==> config.mk <==
export PLATFORM = asap7
export DESIGN_NAME = ex_mem_skid
export DESIGN_NICKNAME = d
export VERILOG_FILES = /design/src/rtl/ex_mem_skid.sv
export SDC_FILE = /design/constraint.sdc
export NUM_CORES = 1
export LEC_CHECK = 0
export BUFFER_PORTS_ARGS = -buffer_cell BUFx4_ASAP7_75t_R
export CORE_AREA = 1 1 17.1 17.3
export CORNER = TC
export CTS_BUF_LIST = BUFx2_ASAP7_75t_R BUFx4_ASAP7_75t_R BUFx8_ASAP7_75t_R
export DETAILED_ROUTE_END_ITERATION = 7
export DIE_AREA = 0 0 18.1 18.3
export GPL_ROUTABILITY_DRIVEN = 0
export PLACE_DENSITY_LB_ADDON = 0.25
export SLEW_MARGIN = 20
export SYNTH_ARGS = -nofsm -noshare
export SYNTH_HDL_FRONTEND = slang
export SYNTH_SLANG_ARGS = --single-unit
export TNS_END_PERCENT = 100
==> constraint.sdc <==
# times in ps, capacitances in fF
create_clock -name clk_i -period 820 [get_ports clk_i]
set_clock_uncertainty 5 [all_clocks]
set_input_delay 164 -clock clk_i [delete_from_list [all_inputs] [get_ports clk_i]]
set_output_delay 164 -clock clk_i [all_outputs]
set_load 3 [all_outputs]
==> src/rtl/ex_mem_skid.sv <==
// EX->MEM pipeline stage: a 2-entry skid buffer (main entry M drives MEM, skid entry S)
// under a valid/ready handshake with a synchronous flush. ex_ready is purely registered.
module ex_mem_skid #(
  parameter int XLEN       = 32,
  parameter int REG_ADDR_W = 5,
  parameter int OP_W       = 7,
  parameter int F3_W       = 3
) (
  input  logic                  clk_i,
  input  logic                  rst_ni,
  input  logic                  flush_i,
  input  logic                  ex_valid_i,
  output logic                  ex_ready_o,
  input  logic [REG_ADDR_W-1:0] ex_wd_i,
  input  logic                  ex_wreg_i,
  input  logic [XLEN-1:0]       ex_wdata_i,
  input  logic [OP_W-1:0]       ex_op_i,
  input  logic [F3_W-1:0]       ex_funct3_i,
  input  logic [XLEN-1:0]       ex_mem_addr_i,
  input  logic [XLEN-1:0]       ex_reg_i,
  output logic                  mem_valid_o,
  input  logic                  mem_ready_i,
  output logic [REG_ADDR_W-1:0] mem_wd_o,
  output logic                  mem_wreg_o,
  output logic [XLEN-1:0]       mem_wdata_o,
  output logic [OP_W-1:0]       mem_op_o,
  output logic [F3_W-1:0]       mem_funct3_o,
  output logic [XLEN-1:0]       mem_mem_addr_o,
  output logic [XLEN-1:0]       mem_reg_o,
  output logic                  stall_req_o
);

  localparam logic [REG_ADDR_W-1:0] NULL_REG_ADDR = '0;
  localparam logic                  DISABLED      = 1'b0;
  localparam logic [XLEN-1:0]       ZERO_WORD     = '0;
  localparam logic [OP_W-1:0]       NOP_CODE      = '0;
  localparam logic [F3_W-1:0]       NULL_FUNCT3   = '0;

  localparam int PW = REG_ADDR_W + 1 + XLEN + OP_W + F3_W + XLEN + XLEN;
  localparam logic [PW-1:0] BUBBLE = {NULL_REG_ADDR, DISABLED, ZERO_WORD, NOP_CODE,
                                      NULL_FUNCT3, ZERO_WORD, ZERO_WORD};

  // State encoding is {M.valid, S.valid}; 2'b01 is never produced.
  typedef enum logic [1:0] {
    EMPTY = 2'b00,
    ONE   = 2'b10,
    FULL  = 2'b11
  } state_e;

  state_e          state_q, state_d;
  logic [PW-1:0]   m_q, m_d;
  logic [PW-1:0]   s_q, s_d;
  logic [PW-1:0]   ex_payload;
  logic            accept;
  logic            emit;

  assign ex_payload = {ex_wd_i, ex_wreg_i, ex_wdata_i, ex_op_i, ex_funct3_i,
                       ex_mem_addr_i, ex_reg_i};

  assign mem_valid_o = state_q[1];
  assign ex_ready_o  = ~state_q[0];
  assign stall_req_o = ex_valid_i & ~ex_ready_o;
  assign accept      = ex_valid_i & ex_ready_o;
  assign emit        = mem_valid_o & mem_ready_i;

  assign {mem_wd_o, mem_wreg_o, mem_wdata_o, mem_op_o, mem_funct3_o,
          mem_mem_addr_o, mem_reg_o} = m_q;

  always_ff @(posedge clk_i or negedge rst_ni) begin
    if (!rst_ni) begin
      state_q <= EMPTY;
      m_q     <= BUBBLE;
      s_q     <= BUBBLE;
    end else begin
      state_q <= state_d;
      m_q     <= m_d;
      s_q     <= s_d;
    end
  end

  // Invalid entries are always rewritten to BUBBLE so mem_wreg can never leak a stale write.
  always_comb begin
    state_d = state_q;
    m_d     = m_q;
    s_d     = s_q;
    if (flush_i) begin
      state_d = EMPTY;
      m_d     = BUBBLE;
      s_d     = BUBBLE;
    end else begin
      case (state_q)
        EMPTY: begin
          if (accept) begin
            m_d     = ex_payload;
            state_d = ONE;
          end
        end
        ONE: begin
          if (accept && emit) begin
            m_d = ex_payload;
          end else if (accept) begin
            s_d     = ex_payload;
            state_d = FULL;
          end else if (emit) begin
            m_d     = BUBBLE;
            state_d = EMPTY;
          end
        end
        FULL: begin
          if (emit) begin
            m_d     = s_q;
            s_d     = BUBBLE;
            state_d = ONE;
          end
        end
        default: begin
          state_d = EMPTY;
          m_d     = BUBBLE;
          s_d     = BUBBLE;
        end
      endcase
    end
  end

endmodule
==> asap7_excerpts/config.mk <==
# Excerpt of asap7/config.mk
# A value set with ?= is a default, which the design's own settings replace.
export DONT_USE_CELLS          = *x1p*_ASAP7* *xp*_ASAP7*
export DONT_USE_CELLS          += SDF* ICG*
export MIN_ROUTING_LAYER       ?= M2
export MIN_CLK_ROUTING_LAYER   ?= M4
export MAX_ROUTING_LAYER       ?= M7
==> asap7_excerpts/tech.lef <==
# Excerpt of asap7/lef/asap7_tech_1x_201209.lef
LAYER M1
  TYPE ROUTING ;
  DIRECTION VERTICAL ;
  PITCH 0.036 ;
  WIDTH 0.018 ;
END M1
LAYER M2
  TYPE ROUTING ;
  DIRECTION HORIZONTAL ;
  WIDTH 0.018 ;
  PITCH 0.045 0.036 ;
END M2
LAYER M3
  TYPE ROUTING ;
  DIRECTION VERTICAL ;
  PITCH 0.036 ;
  WIDTH 0.018 ;
END M3
LAYER M4
  TYPE ROUTING ;
  DIRECTION HORIZONTAL ;
  PITCH 0.048 ;
  WIDTH 0.024 ;
END M4
LAYER M5
  TYPE ROUTING ;
  DIRECTION VERTICAL ;
  PITCH 0.048 ;
  WIDTH 0.024 ;
END M5
LAYER M6
  TYPE ROUTING ;
  DIRECTION HORIZONTAL ;
  PITCH 0.064 ;
  WIDTH 0.032 ;
END M6
LAYER M7
  TYPE ROUTING ;
  DIRECTION VERTICAL ;
  PITCH 0.064 ;
  WIDTH 0.032 ;
  TYPE ROUTING ;
  DIRECTION VERTICAL ;
END M7
# Excerpt of asap7/lef/asap7sc7p5t_28_R_1x_220121a.lef
SITE asap7sc7p5t
  CLASS CORE ;
  SIZE 0.054 BY 0.270 ;
END asap7sc7p5t
==> asap7_excerpts/setRC.tcl <==
# Excerpt of asap7/setRC.tcl
# kohm/um and fF/um, for estimates until the routed wires are extracted.
set_layer_rc -layer M2 -resistance 4.62311E-02 -capacitance 1.84542E-01
set_layer_rc -layer M3 -resistance 3.63251E-02 -capacitance 1.53955E-01
set_layer_rc -layer M4 -resistance 2.03083E-02 -capacitance 1.89434E-01
set_layer_rc -layer M5 -resistance 1.93005E-02 -capacitance 1.71593E-01
set_layer_rc -layer M6 -resistance 1.18619E-02 -capacitance 1.76146E-01
set_layer_rc -layer M7 -resistance 1.25311E-02 -capacitance 1.47030E-01
set_wire_rc -signal -resistance 3.23151E-02 -capacitance 1.73323E-01
set_wire_rc -clock -resistance 5.13971E-02 -capacitance 1.44549E-01
==> asap7_excerpts/cells.lib <==
/* Parts of the Liberty data used for synthesis and timing (excerpt, values as in the source). It
   holds, for a selection of cell families, the type with the most instances after synthesis of the
   first run. It also covers part of the worst setup path after layout of the first run. Some of
   that path's arcs have their delay table, with only the index points near the path's slews and
   loads. Where several tables fit an arc's edges, the slowest sets its delay; tables that set no
   delay on this path are left out. Units and nominal conditions, the same in each file, are given
   once. Other cells, attributes and tables are omitted. */
/* asap7/lib/NLDM/asap7sc7p5t_AO_RVT_TT_nldm_211120.lib.gz */
library (asap7sc7p5t_AO_RVT_TT_nldm_211120) {
  delay_model : table_lookup;
  capacitive_load_unit (1,ff);
  leakage_power_unit : "1pW";
  time_unit : "1ps";
  voltage_unit : "1V";
  nom_temperature : 25;
  nom_voltage : 0.7;
  operating_conditions (PVT_0P7V_25C) {
    process : 1;
    temperature : 25;
    voltage : 0.7;
  }
  cell (AO21x1_ASAP7_75t_R) {
    area : 0.08748;
    leakage_power () {
      value : 121.333;
    }
    pin (Y) {
      direction : output;
      function : "(A1 * A2) + (B)";
      max_capacitance : 46.08;
    }
    pin (A1) {
      direction : input;
      capacitance : 0.556025;
    }
    pin (A2) {
      direction : input;
      capacitance : 0.57002;
    }
    pin (B) {
      direction : input;
      capacitance : 0.570737;
    }
  }
}
/* asap7/lib/NLDM/asap7sc7p5t_INVBUF_RVT_TT_nldm_220122.lib.gz */
library (asap7sc7p5t_INVBUF_RVT_TT_nldm_211120) {
  lu_table_template (delay_template_7x7_x1) {
    variable_1 : input_net_transition;
    variable_2 : total_output_net_capacitance;
  }
  cell (BUFx10_ASAP7_75t_R) {
    area : 0.20412;
    pin (Y) {
      direction : output;
      function : "A";
      max_capacitance : 368.64;
      timing () {
        related_pin : "A";
        timing_sense : positive_unate;
        timing_type : combinational;
        cell_fall (delay_template_7x7_x1) {
          index_1 ("5, 10, 20, 40");
          index_2 ("92.16, 184.32");
          values ( \
            "53.8344, 84.8502", \
            "55.6574, 86.6947", \
            "59.3371, 90.3602", \
            "66.3514, 97.2964" \
          );
        }
      }
    }
    pin (A) {
      direction : input;
      capacitance : 1.20694;
    }
  }
  cell (INVx1_ASAP7_75t_R) {
    area : 0.04374;
    leakage_power () {
      value : 51.1588;
    }
    pin (Y) {
      direction : output;
      function : "!A";
      max_capacitance : 46.08;
    }
    pin (A) {
      direction : input;
      capacitance : 0.619928;
    }
  }
}
/* asap7/lib/NLDM/asap7sc7p5t_OA_RVT_TT_nldm_211120.lib.gz */
library (asap7sc7p5t_OA_RVT_TT_nldm_211120) {
  lu_table_template (delay_template_7x7_x1) {
    variable_1 : input_net_transition;
    variable_2 : total_output_net_capacitance;
  }
  cell (OA31x2_ASAP7_75t_R) {
    area : 0.2187;
    pin (Y) {
      direction : output;
      function : "(A1 * B1) + (A2 * B1) + (A3 * B1)";
      max_capacitance : 92.16;
      timing () {
        related_pin : "B1";
        timing_sense : positive_unate;
        timing_type : combinational;
        when : "(A1 * !A2 * !A3)";
        cell_fall (delay_template_7x7_x1) {
          index_1 ("5, 10, 20");
          index_2 ("1.44, 2.88");
          values ( \
            "26.5184, 30.6607", \
            "28.1482, 32.2877", \
            "31.9345, 36.0596" \
          );
        }
      }
    }
    pin (A1) {
      direction : input;
      capacitance : 0.881756;
    }
    pin (A2) {
      direction : input;
      capacitance : 0.886317;
    }
    pin (A3) {
      direction : input;
      capacitance : 1.06364;
    }
    pin (B1) {
      direction : input;
      capacitance : 0.5018;
    }
  }
  cell (OAI22x1_ASAP7_75t_R) {
    area : 0.1458;
    pin (Y) {
      direction : output;
      function : "(!A1 * !A2) + (!B1 * !B2)";
      max_capacitance : 46.08;
      timing () {
        related_pin : "A2";
        timing_sense : negative_unate;
        timing_type : combinational;
        when : "(!A1 * B1 * !B2)";
        cell_rise (delay_template_7x7_x1) {
          index_1 ("160, 320");
          index_2 ("0.72, 1.44, 2.88");
          values ( \
            "32.9309, 40.2357, 52.7189", \
            "44.7438, 54.3122, 70.1344" \
          );
        }
      }
    }
    pin (A1) {
      direction : input;
      capacitance : 1.07027;
    }
    pin (A2) {
      direction : input;
      capacitance : 1.2082;
    }
    pin (B1) {
      direction : input;
      capacitance : 0.978748;
    }
    pin (B2) {
      direction : input;
      capacitance : 1.12179;
    }
  }
}
/* asap7/lib/NLDM/asap7sc7p5t_SEQ_RVT_TT_nldm_220123.lib */
library (asap7sc7p5t_SEQ_RVT_TT_nldm_220123) {
  lu_table_template (delay_template_7x7) {
    variable_1 : input_net_transition;
    variable_2 : total_output_net_capacitance;
  }
  cell (DFFASRHQNx1_ASAP7_75t_R) {
    area : 0.37908;
    leakage_power () {
      value : 288.555;
    }
    pin (QN) {
      direction : output;
      function : "IQN";
      max_capacitance : 46.08;
      timing () {
        related_pin : "CLK";
        timing_sense : non_unate;
        timing_type : rising_edge;
        cell_fall (delay_template_7x7) {
          index_1 ("5, 10, 20");
          index_2 ("5.76, 11.52");
          values ( \
            "80.6453, 102.26", \
            "82.3745, 103.994", \
            "85.7377, 107.359" \
          );
        }
      }
    }
    pin (CLK) {
      direction : input;
      capacitance : 0.462899;
    }
    pin (D) {
      direction : input;
      capacitance : 0.561679;
    }
    pin (RESETN) {
      direction : input;
      capacitance : 0.73979;
    }
    pin (SETN) {
      direction : input;
      capacitance : 1.07945;
    }
    ff (IQN,IQNN) {
      clear : "!SETN";
      clocked_on : "CLK";
      next_state : "!D";
      preset : "!RESETN";
    }
  }
}
/* asap7/lib/NLDM/asap7sc7p5t_SIMPLE_RVT_TT_nldm_211120.lib.gz */
library (asap7sc7p5t_SIMPLE_RVT_TT_nldm_211120) {
  lu_table_template (delay_template_7x7_x1) {
    variable_1 : input_net_transition;
    variable_2 : total_output_net_capacitance;
  }
  cell (OR2x2_ASAP7_75t_R) {
    area : 0.08748;
    pin (Y) {
      direction : output;
      function : "(A) + (B)";
      max_capacitance : 92.16;
      timing () {
        related_pin : "A";
        timing_sense : positive_unate;
        timing_type : combinational;
        cell_fall (delay_template_7x7_x1) {
          index_1 ("40, 80");
          index_2 ("1.44, 2.88");
          values ( \
            "31.9169, 35.3714", \
            "38.7276, 42.3863" \
          );
        }
      }
      timing () {
        related_pin : "B";
        timing_sense : positive_unate;
        timing_type : combinational;
        cell_fall (delay_template_7x7_x1) {
          index_1 ("10, 20, 40");
          index_2 ("1.44, 2.88");
          values ( \
            "24.0987, 27.5225", \
            "27.3217, 30.7461", \
            "33.2661, 36.7419" \
          );
        }
      }
    }
    pin (A) {
      direction : input;
      capacitance : 0.506717;
    }
    pin (B) {
      direction : input;
      capacitance : 0.520764;
    }
  }
}
# After elaboration in Yosys (flattened, before gate mapping)

Cells that the tools add are included.

$add $sub $neg: 0
$mul: 0
Divide/modulo/power cells: 0
Magnitude comparators: 0
Equal/unequal tests: 10
Shift operators: 0
Mux-type cells: 17
Bitwise gates (word level): 4
Reductions and logical operators: 5

Operators with widths:

| operator             | number |
|---|---|
| $mux W112            | 8 |
| $pmux W112 S3        | 2 |
| $mux W2              | 6 |
| $ne A3 B3 Y1 const B | 4 |
| $ne A4 B4 Y1 const B | 3 |
| $reduce_and A4 Y1    | 3 |
| $pmux W2 S3          | 1 |
| $eq A2 B2 Y1 const B | 2 |
| $and A1 B1 Y1        | 3 |
| $logic_not A2 Y1     | 1 |
| $ne A2 B2 Y1 const B | 1 |
| $logic_and A1 B1 Y1  | 1 |
| $not A1 Y1           | 1 |

Register bits: 226
Latch bits: 0
Bits in writable memories: 0
Memory bits (read-only): 0
Bits of input ports: 117
Output and inout bits: 115
Logic and storage cells: 39
Memories: 0

# Longest topological paths before layout

Gate-level depths: netlist of the first run.

Depth in word-level cells: 6
Mapped depth: 8
Depth with buffers taken out: 4

# Worst setup path before layout of the first run

OpenSTA, ideal clock, no wires.

Path type: in2out
From: input port ex_valid_i
To: output port stall_req_o
Arrival: 185.6 ps
Data required time: 651.0 ps
Slack: 465.4 ps
Cell stages on the path: 1
Buffers on the path: 0
Cells stage by stage: AND2x2

Longest elaborated chain between the ends: 1

Ends and longest elaborated chain:

| item               | line | source |
|---|---|---|
| start: declaration | 12   | `input logic ex_valid_i,` |
| $and A1 B1 Y1      | 62   | `assign stall_req_o = ex_valid_i & ~ex_ready_o;` |
| end: declaration   | 30   | `output logic stall_req_o` |

No other way between the ends.

# Worst setup path in the final report of the first run

From: register state_q[1]
To: register m_q[17]

Longest elaborated chain between the ends: 5
Elaborated cells on any way between the ends: 13
Classes of those cells: 6 x eq/ne; 3 x mux; 1 x bitwise; 3 x reduce/logical

Ends and longest elaborated chain:

| item                     | line | source |
|---|---|---|
| start: declaration       | 50   | `state_e state_q, state_d;` |
| start signal: assignment | 75   | `state_q <= state_d;` |
| $and A1 B1 Y1            | 64   | `assign emit = mem_valid_o & mem_ready_i;` |
| $logic_and A1 B1 Y1      | 99   | `if (accept && emit) begin` |
| $mux W112                | 99   |  |
| $pmux W112 S3            | 91   | `case (state_q)` |
| $mux W112                | 86   | `if (flush_i) begin` |
| end signal: assignment   | 76   | `m_q <= m_d;` |
| end: declaration         | 51   | `logic [PW-1:0] m_q, m_d;` |

Several ways; a longest one is shown, not always the timed one.
A chain may end at the register's enable or synchronous reset.

# Cells and area after synthesis of the first run, for the excerpt's cell types

Cells by type:

| library cell     | number | area (µm²) |
|---|---|---|
| DFFASRHQNx1      | 226    | 85.672 |
| INVx1            | 226    | 9.885 |
| AO21x1           | 114    | 9.973 |
| OAI22x1          | 112    | 16.330 |
| OR2x2            | 2      | 0.175 |
| OA31x2           | 1      | 0.219 |
| other types (16) | 327    | 36.115 |
| all cells        | 1008   | 158.368 |

# Slew, load and delay along the final worst setup path of the first run

Extracted parasitics: loads include the wires, and delays are computed at the effective capacitance, not at the whole load.

Path type: reg2reg
Clock arrival at the launching flip-flop: 97.2 ps

Arcs:

| library cell | arc       | edges        | wire delay to the input (ps) | input slew (ps) | fanout | load capacitance (fF) | arc delay (ps) |
|---|---|---|---|---|---|---|---|
| DFFASRHQNx1  | CLK -> QN | rise -> fall | 0.0                          | 15.7            | 8      | 7.91                  | 91.8 |
| OR2x2        | A -> Y    | fall -> fall | 0.8                          | 73.4            | 1      | 0.54                  | 35.3 |
| OA31x2       | B1 -> Y   | fall -> fall | 0.0                          | 9.7             | 2      | 1.70                  | 28.8 |
| OR2x2        | B -> Y    | fall -> fall | 0.1                          | 14.3            | 1      | 1.23                  | 25.0 |
| BUFx10       | A -> Y    | fall -> fall | 0.0                          | 10.3            | 112    | 158.02                | 39.2 |
| OAI22x1      | A2 -> Y   | fall -> rise | 191.0                        | 598.8           | 1      | 0.88                  | 68.3 |

Arrival: 577.7 ps
Data required time: 881.9 ps
Slack: 304.1 ps

==> run metrics, run 1 <==
outcome=complete, but fails checks; failing checks=max-slew violations; Yosys top cell area share=54.1%; via/cell ratio=7.37; DRC viols=0; YS warnings=1; mapped cell area=158 um2; clock latency on the worst-skew pair=97 ps; Post-DP Area=188 um2; Synth cell types=22; fill count=1295; critical path startpoint category=register; vias in the first global route=10.6k; WP data arrival=578 ps; global-route wire length before repair=5410 um; post-route cell area=196 um2; hold-fix buffers at CTS=0; row cnt=60; routed vias=11.5k; Worst Path Required=882 ps; Max stage delay cell, worst path=DFFASRHQNx1; ys flop type=DFFASRHQNx1; GRT Util Overall=12.2%; fmax=1940 MHz; DP Wirelength=2130 um; slew margin rel.=-91.9%; maximum VDD drop=2.09 mV; Leakage=135 nW; Final period util=62.9%; CP dominant cell by count=OR2x2; Util after Layout=75.4%; power share of the sequential group=36.6%; diode count=0; Post-Layout Cell Count=1557; GRT overflow=0; placed cells=1507; initial core utilization=61.0%; DR pass1 iterations=4; Inserted Clock Buffers=27; Final Max Tran Viols=83; post-synthesis register bit count=226; Crit. End Element=register; Clk pwr share=40.2%; share of post-route cells with drive strength above 1=20.9%; measured slew at the worst slew-check pin=614 ps; Post-Route WL=3400 um; total setup buffers inserted after CTS=0; max incr delay on CP=92 ps; Ports=232; worst path cell trace=OR2x2, OA31x2, OR2x2, BUFx10, OAI22x1; final-report hold violation count=0; Die Span Y=18.3 um; TritonCTS clock tree=built; Nets=1535; final hold slack=50.9 ps; largest net degree at the start of global routing=130; Commonest cells post-synth=DFFASRHQNx1 (226), INVx1 (226), AO21x1 (114); setup TNS=0 ps; switching pwr=0.222 mW; worst setup path category=register to register; # setup viols final=0; Die Wd=18.1 um; PwrDens=3370 nW/um2; Worst Setup Slack, final=304 ps; clock sink total=226; H-tree levels=1; count of input and output buffers=231; die area=331 um2; Avg Inst Size Synth=0.157 um2; Yosys top cell by area=DFFASRHQNx1; Gates resized, CTS repair=0; hold crit path type=primary input to async pin; CTS Buffer Depth=3; initial DRC count=337; Async S/R FF share, synth=100%; Area Overhead vs Synth=23.8%; Final ANT Viol Nets=0; combinational power share=23.2%; min Tclk post-route=516 ps; root buf cell=BUFx4; routed len/inst=2.18 um; Mapped Cells=1008; unrepaired setup endpoints after global routing=no; DP Worst Slack=346 ps; sequential-to-total area share from yosys stat=54.1%; max_cap viols=0; post-layout power=0.660 mW; Pint=0.438 mW; Synth area leaders=DFFASRHQNx1 (54%), AOI22x1 (10%), OAI22x1 (10%); switching share of power=33.6%; Clk pin slew, worst setup/hold paths=17 ps; CP max FO=112; core area=260 um2
-- cells in the final DEF, fill, tap and decap left out --
cell / n
BUFx10: 1
INVx3: 3
AOI22x1: 112
DFFASRHQNx1: 226
BUFx8: 33
BUFx24: 2
OA31x2: 1
BUFx2: 3
OAI21x1: 1
TIEHIx1: 226
OR2x2: 2
BUFx6f: 8
BUFx3: 3
BUFx4: 233
INVx1: 226
INVx2: 7
AOI21x1: 1
NOR2x1: 2
AND2x2: 2
AND3x1: 113
OAI22x1: 112
NAND2x1: 2
AO21x1: 114
OA21x2: 2
OA211x2: 1
AOI211x1: 1
-- power by group through the flow --
stage | clock (mW) | combinational (mW) | sequential, mW
2_1_floorplan | 0 | 0.102 | 0.244
3_3_place_gp | 0 | 0.148 | 0.246
3_5_place_dp | 0 | 0.150 | 0.247
4_1_cts | 0.265 | 0.150 | 0.242
5_1_grt | 0.275 | 0.159 | 0.243
6_report | 0.265 | 0.153 | 0.242
-- worst max-delay path, delay by kind of cell (launching register included) --
family	cells	cell delay (ps)
and+or+nand+nor	2	60
DFF	1	92
AOI/OAI and AO/OA	2	97
buffers and inverters	1	39
-- flip-flops by register name, summed over array words and instances (netlist names) --
signal   cells
m_q        112
s_q        112
state_q      2
-- path summary, 6_finish.rpt --
path | startpoint | endpoint | slack [ps] | depth (start not counted)
worst max-delay path | state_q[1]$_DFFE_PN0P_ | m_q[17]$_DFFE_PN0P_ | 304 | 5
worst min-delay path | rst_ni | m_q[110]$_DFFE_PN0P_ | 51 | 1
worst max register to register | state_q[1]$_DFFE_PN0P_ | m_q[17]$_DFFE_PN0P_ | 304 | 5
worst min register to register | m_q[47]$_DFFE_PN0P_ | m_q[47]$_DFFE_PN0P_ | 51 | 1
max in group asynchronous | rst_ni | s_q[104]$_DFFE_PN0P_ | 561 | 3
min in group clk_i | m_q[47]$_DFFE_PN0P_ | m_q[47]$_DFFE_PN0P_ | 51 | 1
-- area by class of cell --
cell class                      instances  area, um2  share of cell area, %
Multi-Input combinational cell        466       54.2                   27.6
Inverter                              227       9.96                   5.08
Timing Repair Buffer                  244       26.0                   13.3
Tap cell                              120       3.50                   1.79
Tie cell                              226       9.89                   5.04
Clock buffer                           39       6.30                   3.21
Sequential cell                       226       85.7                   43.7
Clock inverter                          9      0.554                  0.283
-- cells by family (layout without fill, tap and decap cells) --
| kind of cell | after synthesis | in the layout | synth area share, % |
|---|---|---|---|
| DFF | 226 | 226 | 54.1 |
| buffers and inverters | 315 | 519 | 11.7 |
| and+or+nand+nor | 121 | 121 | 6.68 |
| other | 1 | 226 | 0.0276 |
| AOI/OAI and AO/OA | 345 | 345 | 27.5 |
-- metal layers --
metal | wire (um) | global-route usage (%) | up-vias
M6 | 0 | 0 | 0
M3 | 1640 | 23.7 | 972
M7 | 0 | 0 | -
M5 | 148 | 3.37 | 0
M4 | 471 | 3.86 | 176
M1 | - | - | 4004
M2 | 1140 | 29.4 | 6317
Note: power is estimated with default switching activity, not from simulation.
==> run 2: changes to the inputs <==
--- a/config.mk
+++ b/config.mk
@@ -5,12 +5,13 @@
 export SDC_FILE = /design/constraint.sdc
 export NUM_CORES = 1
 export LEC_CHECK = 0
+export ABC_AREA = 1
 export BUFFER_PORTS_ARGS = -buffer_cell BUFx4_ASAP7_75t_R
-export CORE_AREA = 1 1 17.1 17.3
+export CORE_AREA = 1 1 19.9 20.1
 export CORNER = TC
 export CTS_BUF_LIST = BUFx2_ASAP7_75t_R BUFx4_ASAP7_75t_R BUFx8_ASAP7_75t_R
 export DETAILED_ROUTE_END_ITERATION = 7
-export DIE_AREA = 0 0 18.1 18.3
+export DIE_AREA = 0 0 20.9 21.1
 export GPL_ROUTABILITY_DRIVEN = 0
 export PLACE_DENSITY_LB_ADDON = 0.25
 export SLEW_MARGIN = 20
==> constraint.sdc (replaced) <==
# times in ps, capacitances in fF
create_clock -name clk_i -period 485 [get_ports clk_i]
set_clock_uncertainty 5 [all_clocks]
set_input_delay 97 -clock clk_i [delete_from_list [all_inputs] [get_ports clk_i]]
set_output_delay 97 -clock clk_i [all_outputs]
set_load 3 [all_outputs]
==> run 2 against run 1 <==
The flow still finishes with violations (max-slew violations). Combinational power rose to 3.2 times the previous value. Register-to-register slack worse by 230 ps. Sequential power increased by 97%. Routed wire length rose by 35%. Critical path depth decreased by 2.
==> run metrics, run 2 <==
outcome=complete, but fails checks (unchanged); failing checks=max-slew violations (unchanged); Final Max Tran Viols=15 (was 83); routed len/inst=2.23 um (was 2.18 um); Ports=232 (unchanged); die area=441 um2 (was 331 um2); Worst Path Required=383 ps (was 882 ps); maximum VDD drop=2.34 mV (was 2.09 mV); worst reg-to-reg setup slack=78 ps (was 304 ps); Post-Route WL=4600 um (was 3400 um); PwrDens=5780 nW/um2 (was 3370 nW/um2); post-layout power=1.44 mW (was 0.660 mW); Nets=2022 (was 1535); clock sink total=226 (unchanged); DR pass1 iterations=6 (was 4); DRC viols=0 (unchanged); Clk pin slew, worst setup/hold paths=16 ps (was 17 ps); multi-input logic area=103 um2 (was 54.2 um2); Final period util=84.7%; largest net degree at the start of global routing=114 (was 130); global-route wire length before repair=7400 um (was 5410 um); count of input and output buffers=231 (unchanged); max_cap viols=0 (unchanged); CP bufs+invs=2 (was 1); final-report hold violation count=0 (unchanged); Synth area leaders=DFFASRHQNx1 (41%), OAI21x1 (19%), NAND3x1 (8.6%) (was DFFASRHQNx1 (54%), AOI22x1 (10%), OAI22x1 (10%)); via/cell ratio=7.32 (was 7.37); Yosys top cell area share=40.8% (was 54.1%); slew margin rel.=-4.57% (was -91.9%); initial DRC count=415 (was 337); WL M3=2270 um (was 1640 um); hold crit path type=primary input to async pin (unchanged); most frequent cells in the layout=OAI21x1 (338), BUFx4 (233), INVx1 (226), DFFASRHQNx1 (226), TIEHIx1 (226) (was BUFx4 (233), INVx1 (226), DFFASRHQNx1 (226), TIEHIx1 (226), AO21x1 (114)); share of post-route cells with drive strength above 1=16.9% (was 20.9%); Commonest cells post-synth=OAI21x1 (338), DFFASRHQNx1 (226), INVx1 (226) (was DFFASRHQNx1 (226), INVx1 (226), AO21x1 (114)); row cnt=70 (was 60); Inserted Clock Buffers=28 (was 27); Crit. End Element=output port (was register); commonest non-fill, non-tap cell in the layout=OAI21x1 (was BUFx4); min Tclk post-route=411 ps; YS warnings=1 (unchanged); worst path cell trace=BUFx3, NOR2x1, BUFx4 (was OR2x2, OA31x2, OR2x2, BUFx10, OAI22x1); CP max FO=47 (was 112); H-tree levels=1 (unchanged); Mapped Cells=1519 (was 1008); Area Overhead vs Synth=18.3% (was 23.8%); DP Wirelength=2920 um (was 2130 um); placed cells=2013 (was 1507); Max stage delay cell, worst path=DFFASRHQNx1 (unchanged); Gates resized, CTS repair=0 (unchanged); initial core utilization=59.0% (was 61.0%); Synth cell types=22 (unchanged); DRT M2 WL=1580 um (was 1140 um); Register Area=85.7 um2 (unchanged); vias in the first global route=14.1k (was 10.6k); routed vias=15.1k (was 11.5k); Die Span Y=21.1 um (was 18.3 um); clock latency on the worst-skew pair=101 ps (was 97 ps); # setup viols final=0 (unchanged); setup TNS=0 ps (unchanged); diode count=0 (unchanged); Final ANT Viol Nets=0 (unchanged); post-synthesis register bit count=226 (unchanged); measured slew at the worst slew-check pin=335 ps (was 614 ps); GRT Util Overall=12.7% (was 12.2%); GRT overflow=0 (unchanged); cell with the most instances after synthesis=OAI21x1; Async S/R FF share, synth=100% (unchanged); root buf cell=BUFx4 (unchanged); WP data arrival=309 ps (was 578 ps); Avg Inst Size Synth=0.138 um2 (was 0.157 um2); ys flop type=DFFASRHQNx1 (unchanged); sequential-to-total area share from yosys stat=40.8% (was 54.1%); critical path startpoint category=register (unchanged); max incr delay on CP=73 ps (was 92 ps); CTS Buffer Depth=3 (unchanged); worst setup path category=register to output port (was register to register); core area=356 um2 (was 260 um2); M4 wire length=587 um (was 471 um); TritonCTS clock tree=built (unchanged); mapped cell area=210 um2 (was 158 um2); unrepaired setup endpoints after global routing=no (unchanged); Largest delay share family, worst path=buffers and inverters (was compound AO/OA/AOI/OAI gates); Leakage=177 nW (was 135 nW); fmax=2430 MHz; Post-Layout Cell Count=2065 (was 1557); fill count=1795 (was 1295); Die Wd=20.9 um (was 18.1 um); Yosys top cell by area=DFFASRHQNx1 (unchanged); top flop regs=m_q (112), s_q (112), state_q (2) (unchanged)
[run 2: cell count changes in the layout (fill, tap and decap cells not counted), sizes merged, moves of 112 or more]
cell   before  now
NOR2        2  119
AOI22     112    0
AO21      114    2
OAI22     112    0
NAND2       2  120
OAI21       1  338
NAND3       0  113
AOI21       1  113
[run 2: cell families (layout without fill, tap and decap cells)]
group | count (synthesis) | count (layout) | share of synthesized area (%)
buffers and inverters | 368 | 549 | 10.3
and+or+nand+nor | 469 | 469 | 23.5
DFF | 226 | 226 | 40.8
AOI/OAI and AO/OA | 455 | 455 | 25.3
other | 1 | 226 | 0.0208
[run 2: path summary, 6_finish.rpt]
check	cells after the start	startpoint	to
max	3	state_q[0]$_DFFE_PN0P_	stall_req_o
min	2	rst_ni	s_q[87]$_DFFE_PN0P_
max reg2reg	6	state_q[0]$_DFFE_PN0P_	m_q[68]$_DFFE_PN0P_
min reg2reg	3	m_q[28]$_DFFE_PN0P_	m_q[28]$_DFFE_PN0P_
max in group asynchronous	4	rst_ni	s_q[16]$_DFFE_PN0P_
min in group clk_i	3	ex_op_i[6]	m_q[73]$_DFFE_PN0P_
[run 2: repair_timing]
action / in CTS / in global routing
setup buffers: 0 / 0
hold buffers: 0 / 1
endpoints found under the hold margin: 0 / 33
[run 2: cell type report]
class,count,area share (%)
Clock inverter,3,0.0704
Tie cell,226,3.98
Clock buffer,47,2.85
Multi-Input combinational cell,924,41.3
Tap cell,140,1.64
Timing Repair Buffer,269,11.6
Sequential cell,226,34.5
Inverter,230,4.10
[run 2: worst register-to-register path, delay by kind of cell, from the launching register on]
kind	cells	stage delay (ps)
flip-flops	1	73
buffers and inverters	2	112
AND/OR/NAND/NOR	2	59
AO/OA/AOI/OAI	2	134
[run 2: stage by stage]
step / hold slack (ps) / instance area [um2] / utilization [%] / setup WS (ps)
final: 7.36 / 249 / 69.8 / 74.1
after global routing: 3.90 / 249 / 69.8 / 58.7
after CTS: 5.60 / 248 / 69.6 / 68.0
after detailed placement: 60.4 / 241 / 67.6 / 102
after global placement: 60.2 / 241 / 67.6 / 104
after floorplan: 64.6 / 220 / - / 170
[run 2: metal layers]
layer	global-route usage, %	vias to the layer above	share of wire (%)
M1	-	5439	-
M2	30.8	8417	34
M3	25.6	1111	49
M4	3.00	159	13
M5	2.97	0	3.7
M6	0	0	0
M7	0	-	0
[run 2: where the power goes]
part | internal, mW | switching (mW) | leakage [nW]
clock | 0.272 | 0.201 | 9.48
sequential | 0.446 | 0.0309 | 34.1
combinational | 0.173 | 0.314 | 134
total | 0.890 | 0.546 | 177
==> run 3: changes to the inputs <==
==> constraint.sdc (replaced) <==
# times in ps, capacitances in fF
create_clock -name clk_i -period 430 [get_ports clk_i]
set_clock_uncertainty 5 [all_clocks]
set_input_delay 86 -clock clk_i [delete_from_list [all_inputs] [get_ports clk_i]]
set_output_delay 86 -clock clk_i [all_outputs]
set_load 3 [all_outputs]
==> run 3 against run 2 <==
The flow now finishes without violations. Critical path type unchanged. Core utilization rose by 0.078 points. Register-to-register slack got worse by 18 ps. Routed wire length rose by 3.7%. Clock power rose by 18%.
==> run metrics, run 3 (same netlist as run 2, synthesis figures left out) <==
min Tclk post-route=406 ps; worst path cell trace=BUFx5, NOR2x1, BUFx4 (was BUFx3, NOR2x1, BUFx4); hold crit path type=primary input to register (was primary input to async pin); Die Span Y=21.1 um (unchanged); post-route cell area=249 um2 (about the same); DR pass1 iterations=4 (was 6); count of input and output buffers=231 (unchanged); routed vias=15.4k (was 15.1k); Area Overhead vs Synth=18.5% (was 18.3%); die area=441 um2 (unchanged); clock latency on the worst-skew pair=102 ps (was 101 ps); initial DRC count=308 (was 415); top flop regs=m_q (112), s_q (112), state_q (2) (unchanged); GRT Util Overall=13.1% (was 12.7%); # setup viols final=0 (unchanged); worst reg-to-reg setup slack=60 ps (was 78 ps); DP Wirelength=2940 um (was 2920 um); row cnt=70 (unchanged); GRT overflow=0 (unchanged); TritonCTS clock tree=built (unchanged); outcome=complete, no violations (was complete, but fails checks); final-report hold violation count=0 (unchanged); Final ANT Viol Nets=0 (unchanged); via/cell ratio=7.45 (was 7.32); setup TNS=0 ps (unchanged); Final Max Tran Viols=0 (was 15); largest net degree at the start of global routing=114 (unchanged); path depth of the worst reg2reg path=7 (was 6); most frequent cells in the layout=OAI21x1 (338), BUFx4 (233), INVx1 (226), DFFASRHQNx1 (226), TIEHIx1 (226) (unchanged); measured slew at the worst slew-check pin=253 ps (was 335 ps); slew margin rel.=21.1% (was -4.57%); Clk pin slew, worst setup/hold paths=16 ps (about the same); unrepaired setup endpoints after global routing=no (unchanged); Leakage=178 nW (was 177 nW); Ports=232 (unchanged); Post-DP Area=241 um2 (about the same); WL M3=2360 um (was 2270 um); max_cap viols=0 (unchanged); core area=356 um2 (unchanged); Crit. End Element=output port (unchanged); Crit Reg-Reg Endpoint=s_q[84]$_DFFE_PN0P_ (was m_q[68]$_DFFE_PN0P_); Worst Path Required=339 ps (was 383 ps); vias in the first global route=14.3k (was 14.1k); Max stage delay cell, worst path=DFFASRHQNx1 (unchanged); clock sink total=226 (unchanged); Final period util=94.4%; maximum VDD drop=2.54 mV (was 2.34 mV); WP data arrival=315 ps (was 309 ps); share of post-route cells with drive strength above 1=16.8% (was 16.9%); H-tree levels=1 (unchanged); global-route wire length before repair=7570 um (was 7400 um); DRC viols=0 (unchanged); Critical path destination=stall_req_o (unchanged); root buf cell=BUFx4 (unchanged); commonest non-fill, non-tap cell in the layout=OAI21x1 (unchanged); Nets=2016 (was 2022); diode count=0 (unchanged); Die Wd=20.9 um (unchanged); DRT M2 WL=1580 um (about the same); PwrDens=6610 nW/um2 (was 5780 nW/um2); CTS Buffer Depth=3 (unchanged); Post-Route WL=4780 um (was 4600 um); Worst Setup SP=state_q[0]$_DFFE_PN0P_ (unchanged); worst setup path category=register to output port (unchanged); fmax=2460 MHz; CP max FO=77 (was 47); Inserted Clock Buffers=29 (was 28); critical path startpoint category=register (unchanged); M4 wire length=679 um (was 587 um); routed len/inst=2.32 um (was 2.23 um); reg2reg start=state_q[0]$_DFFE_PN0P_ (unchanged); initial core utilization=59.0% (unchanged); max incr delay on CP=73 ps (about the same)
==> run 3: changes by cell type in the layout (fill, tap and decap cells not counted), moves of 2 or more <==
cell	previous run	this run
BUFx8	35	37
BUFx3	15	8
BUFx2	10	4
INVx2	5	8
BUFx6f	16	12
INVx3	1	5
BUFx24	1	3
==> run 3: repair_timing <==
item,in CTS,in global routing
gates cloned,0,0
resized for setup,2,1
hold endpoints to repair,47,1
setup endpoints to repair,1,1
setup buffers,0,0
hold buffers,1,1
==> run 3: final cells by class <==
class,instances,area (um2)
Fill cell,1810,107
Tie cell,226,9.89
Clock buffer,42,6.93
Multi-Input combinational cell,924,103
Sequential cell,226,85.7
Inverter,230,10.2
Clock inverter,11,0.744
Tap cell,140,4.08
Timing Repair Buffer,262,28.7
==> run 3: worst min path at each step <==
stage	start	end	slack, ps	cells past startpoint
finish	ex_wdata_i[23]	m_q[97]$_DFFE_PN0P_	7	3
CTS	ex_mem_addr_i[6]	m_q[38]$_DFFE_PN0P_	5	3
global placement	m_q[24]$_DFFE_PN0P_	m_q[24]$_DFFE_PN0P_	60	3
global route	ex_wdata_i[29]	m_q[103]$_DFFE_PN0P_	1	3
detailed placement	m_q[17]$_DFFE_PN0P_	m_q[17]$_DFFE_PN0P_	60	3
floorplan	rst_ni	m_q[0]$_DFFE_PN0P_	60	0
==> run 3: per-stage QoR <==
step	hold WS [ps]	cells	setup slack (ps)	total power, mW	utilization (%)
2_1_floorplan	59.8	1744	126	0.948	-
4_1_cts	4.92	2060	3.77	1.64	69.8
3_5_place_dp	60.3	2006	74.4	1.10	67.6
6_report	6.95	2061	24.0	1.64	69.8
5_1_grt	1.07	2061	4.99	1.69	69.8
3_3_place_gp	59.9	2006	75.1	1.09	67.6
==> run 3: where the power goes <==
group / internal [mW] / switching [mW] / total [mW] / leakage, nW
clock network: 0.313 / 0.243 / 0.556 / 10.1
logic: 0.193 / 0.357 / 0.550 / 134
registers: 0.503 / 0.0349 / 0.538 / 34.1
==> run 3: critical path: cells and delay by family (launching register included) <==
kind	cells	cell delay, ps
and+or+nand+nor	1	32
DFF	1	73
buffers and inverters	2	107
==> run 3: per-layer routing <==
layer	vias up	part of all wire [%]	GRT usage, %
M1	5429	-	-
M2	8532	33	31.4
M3	1230	49	26.2
M4	160	14	3.81
M5	2	3.3	2.94
M6	2	0	0
M7	-	0	0
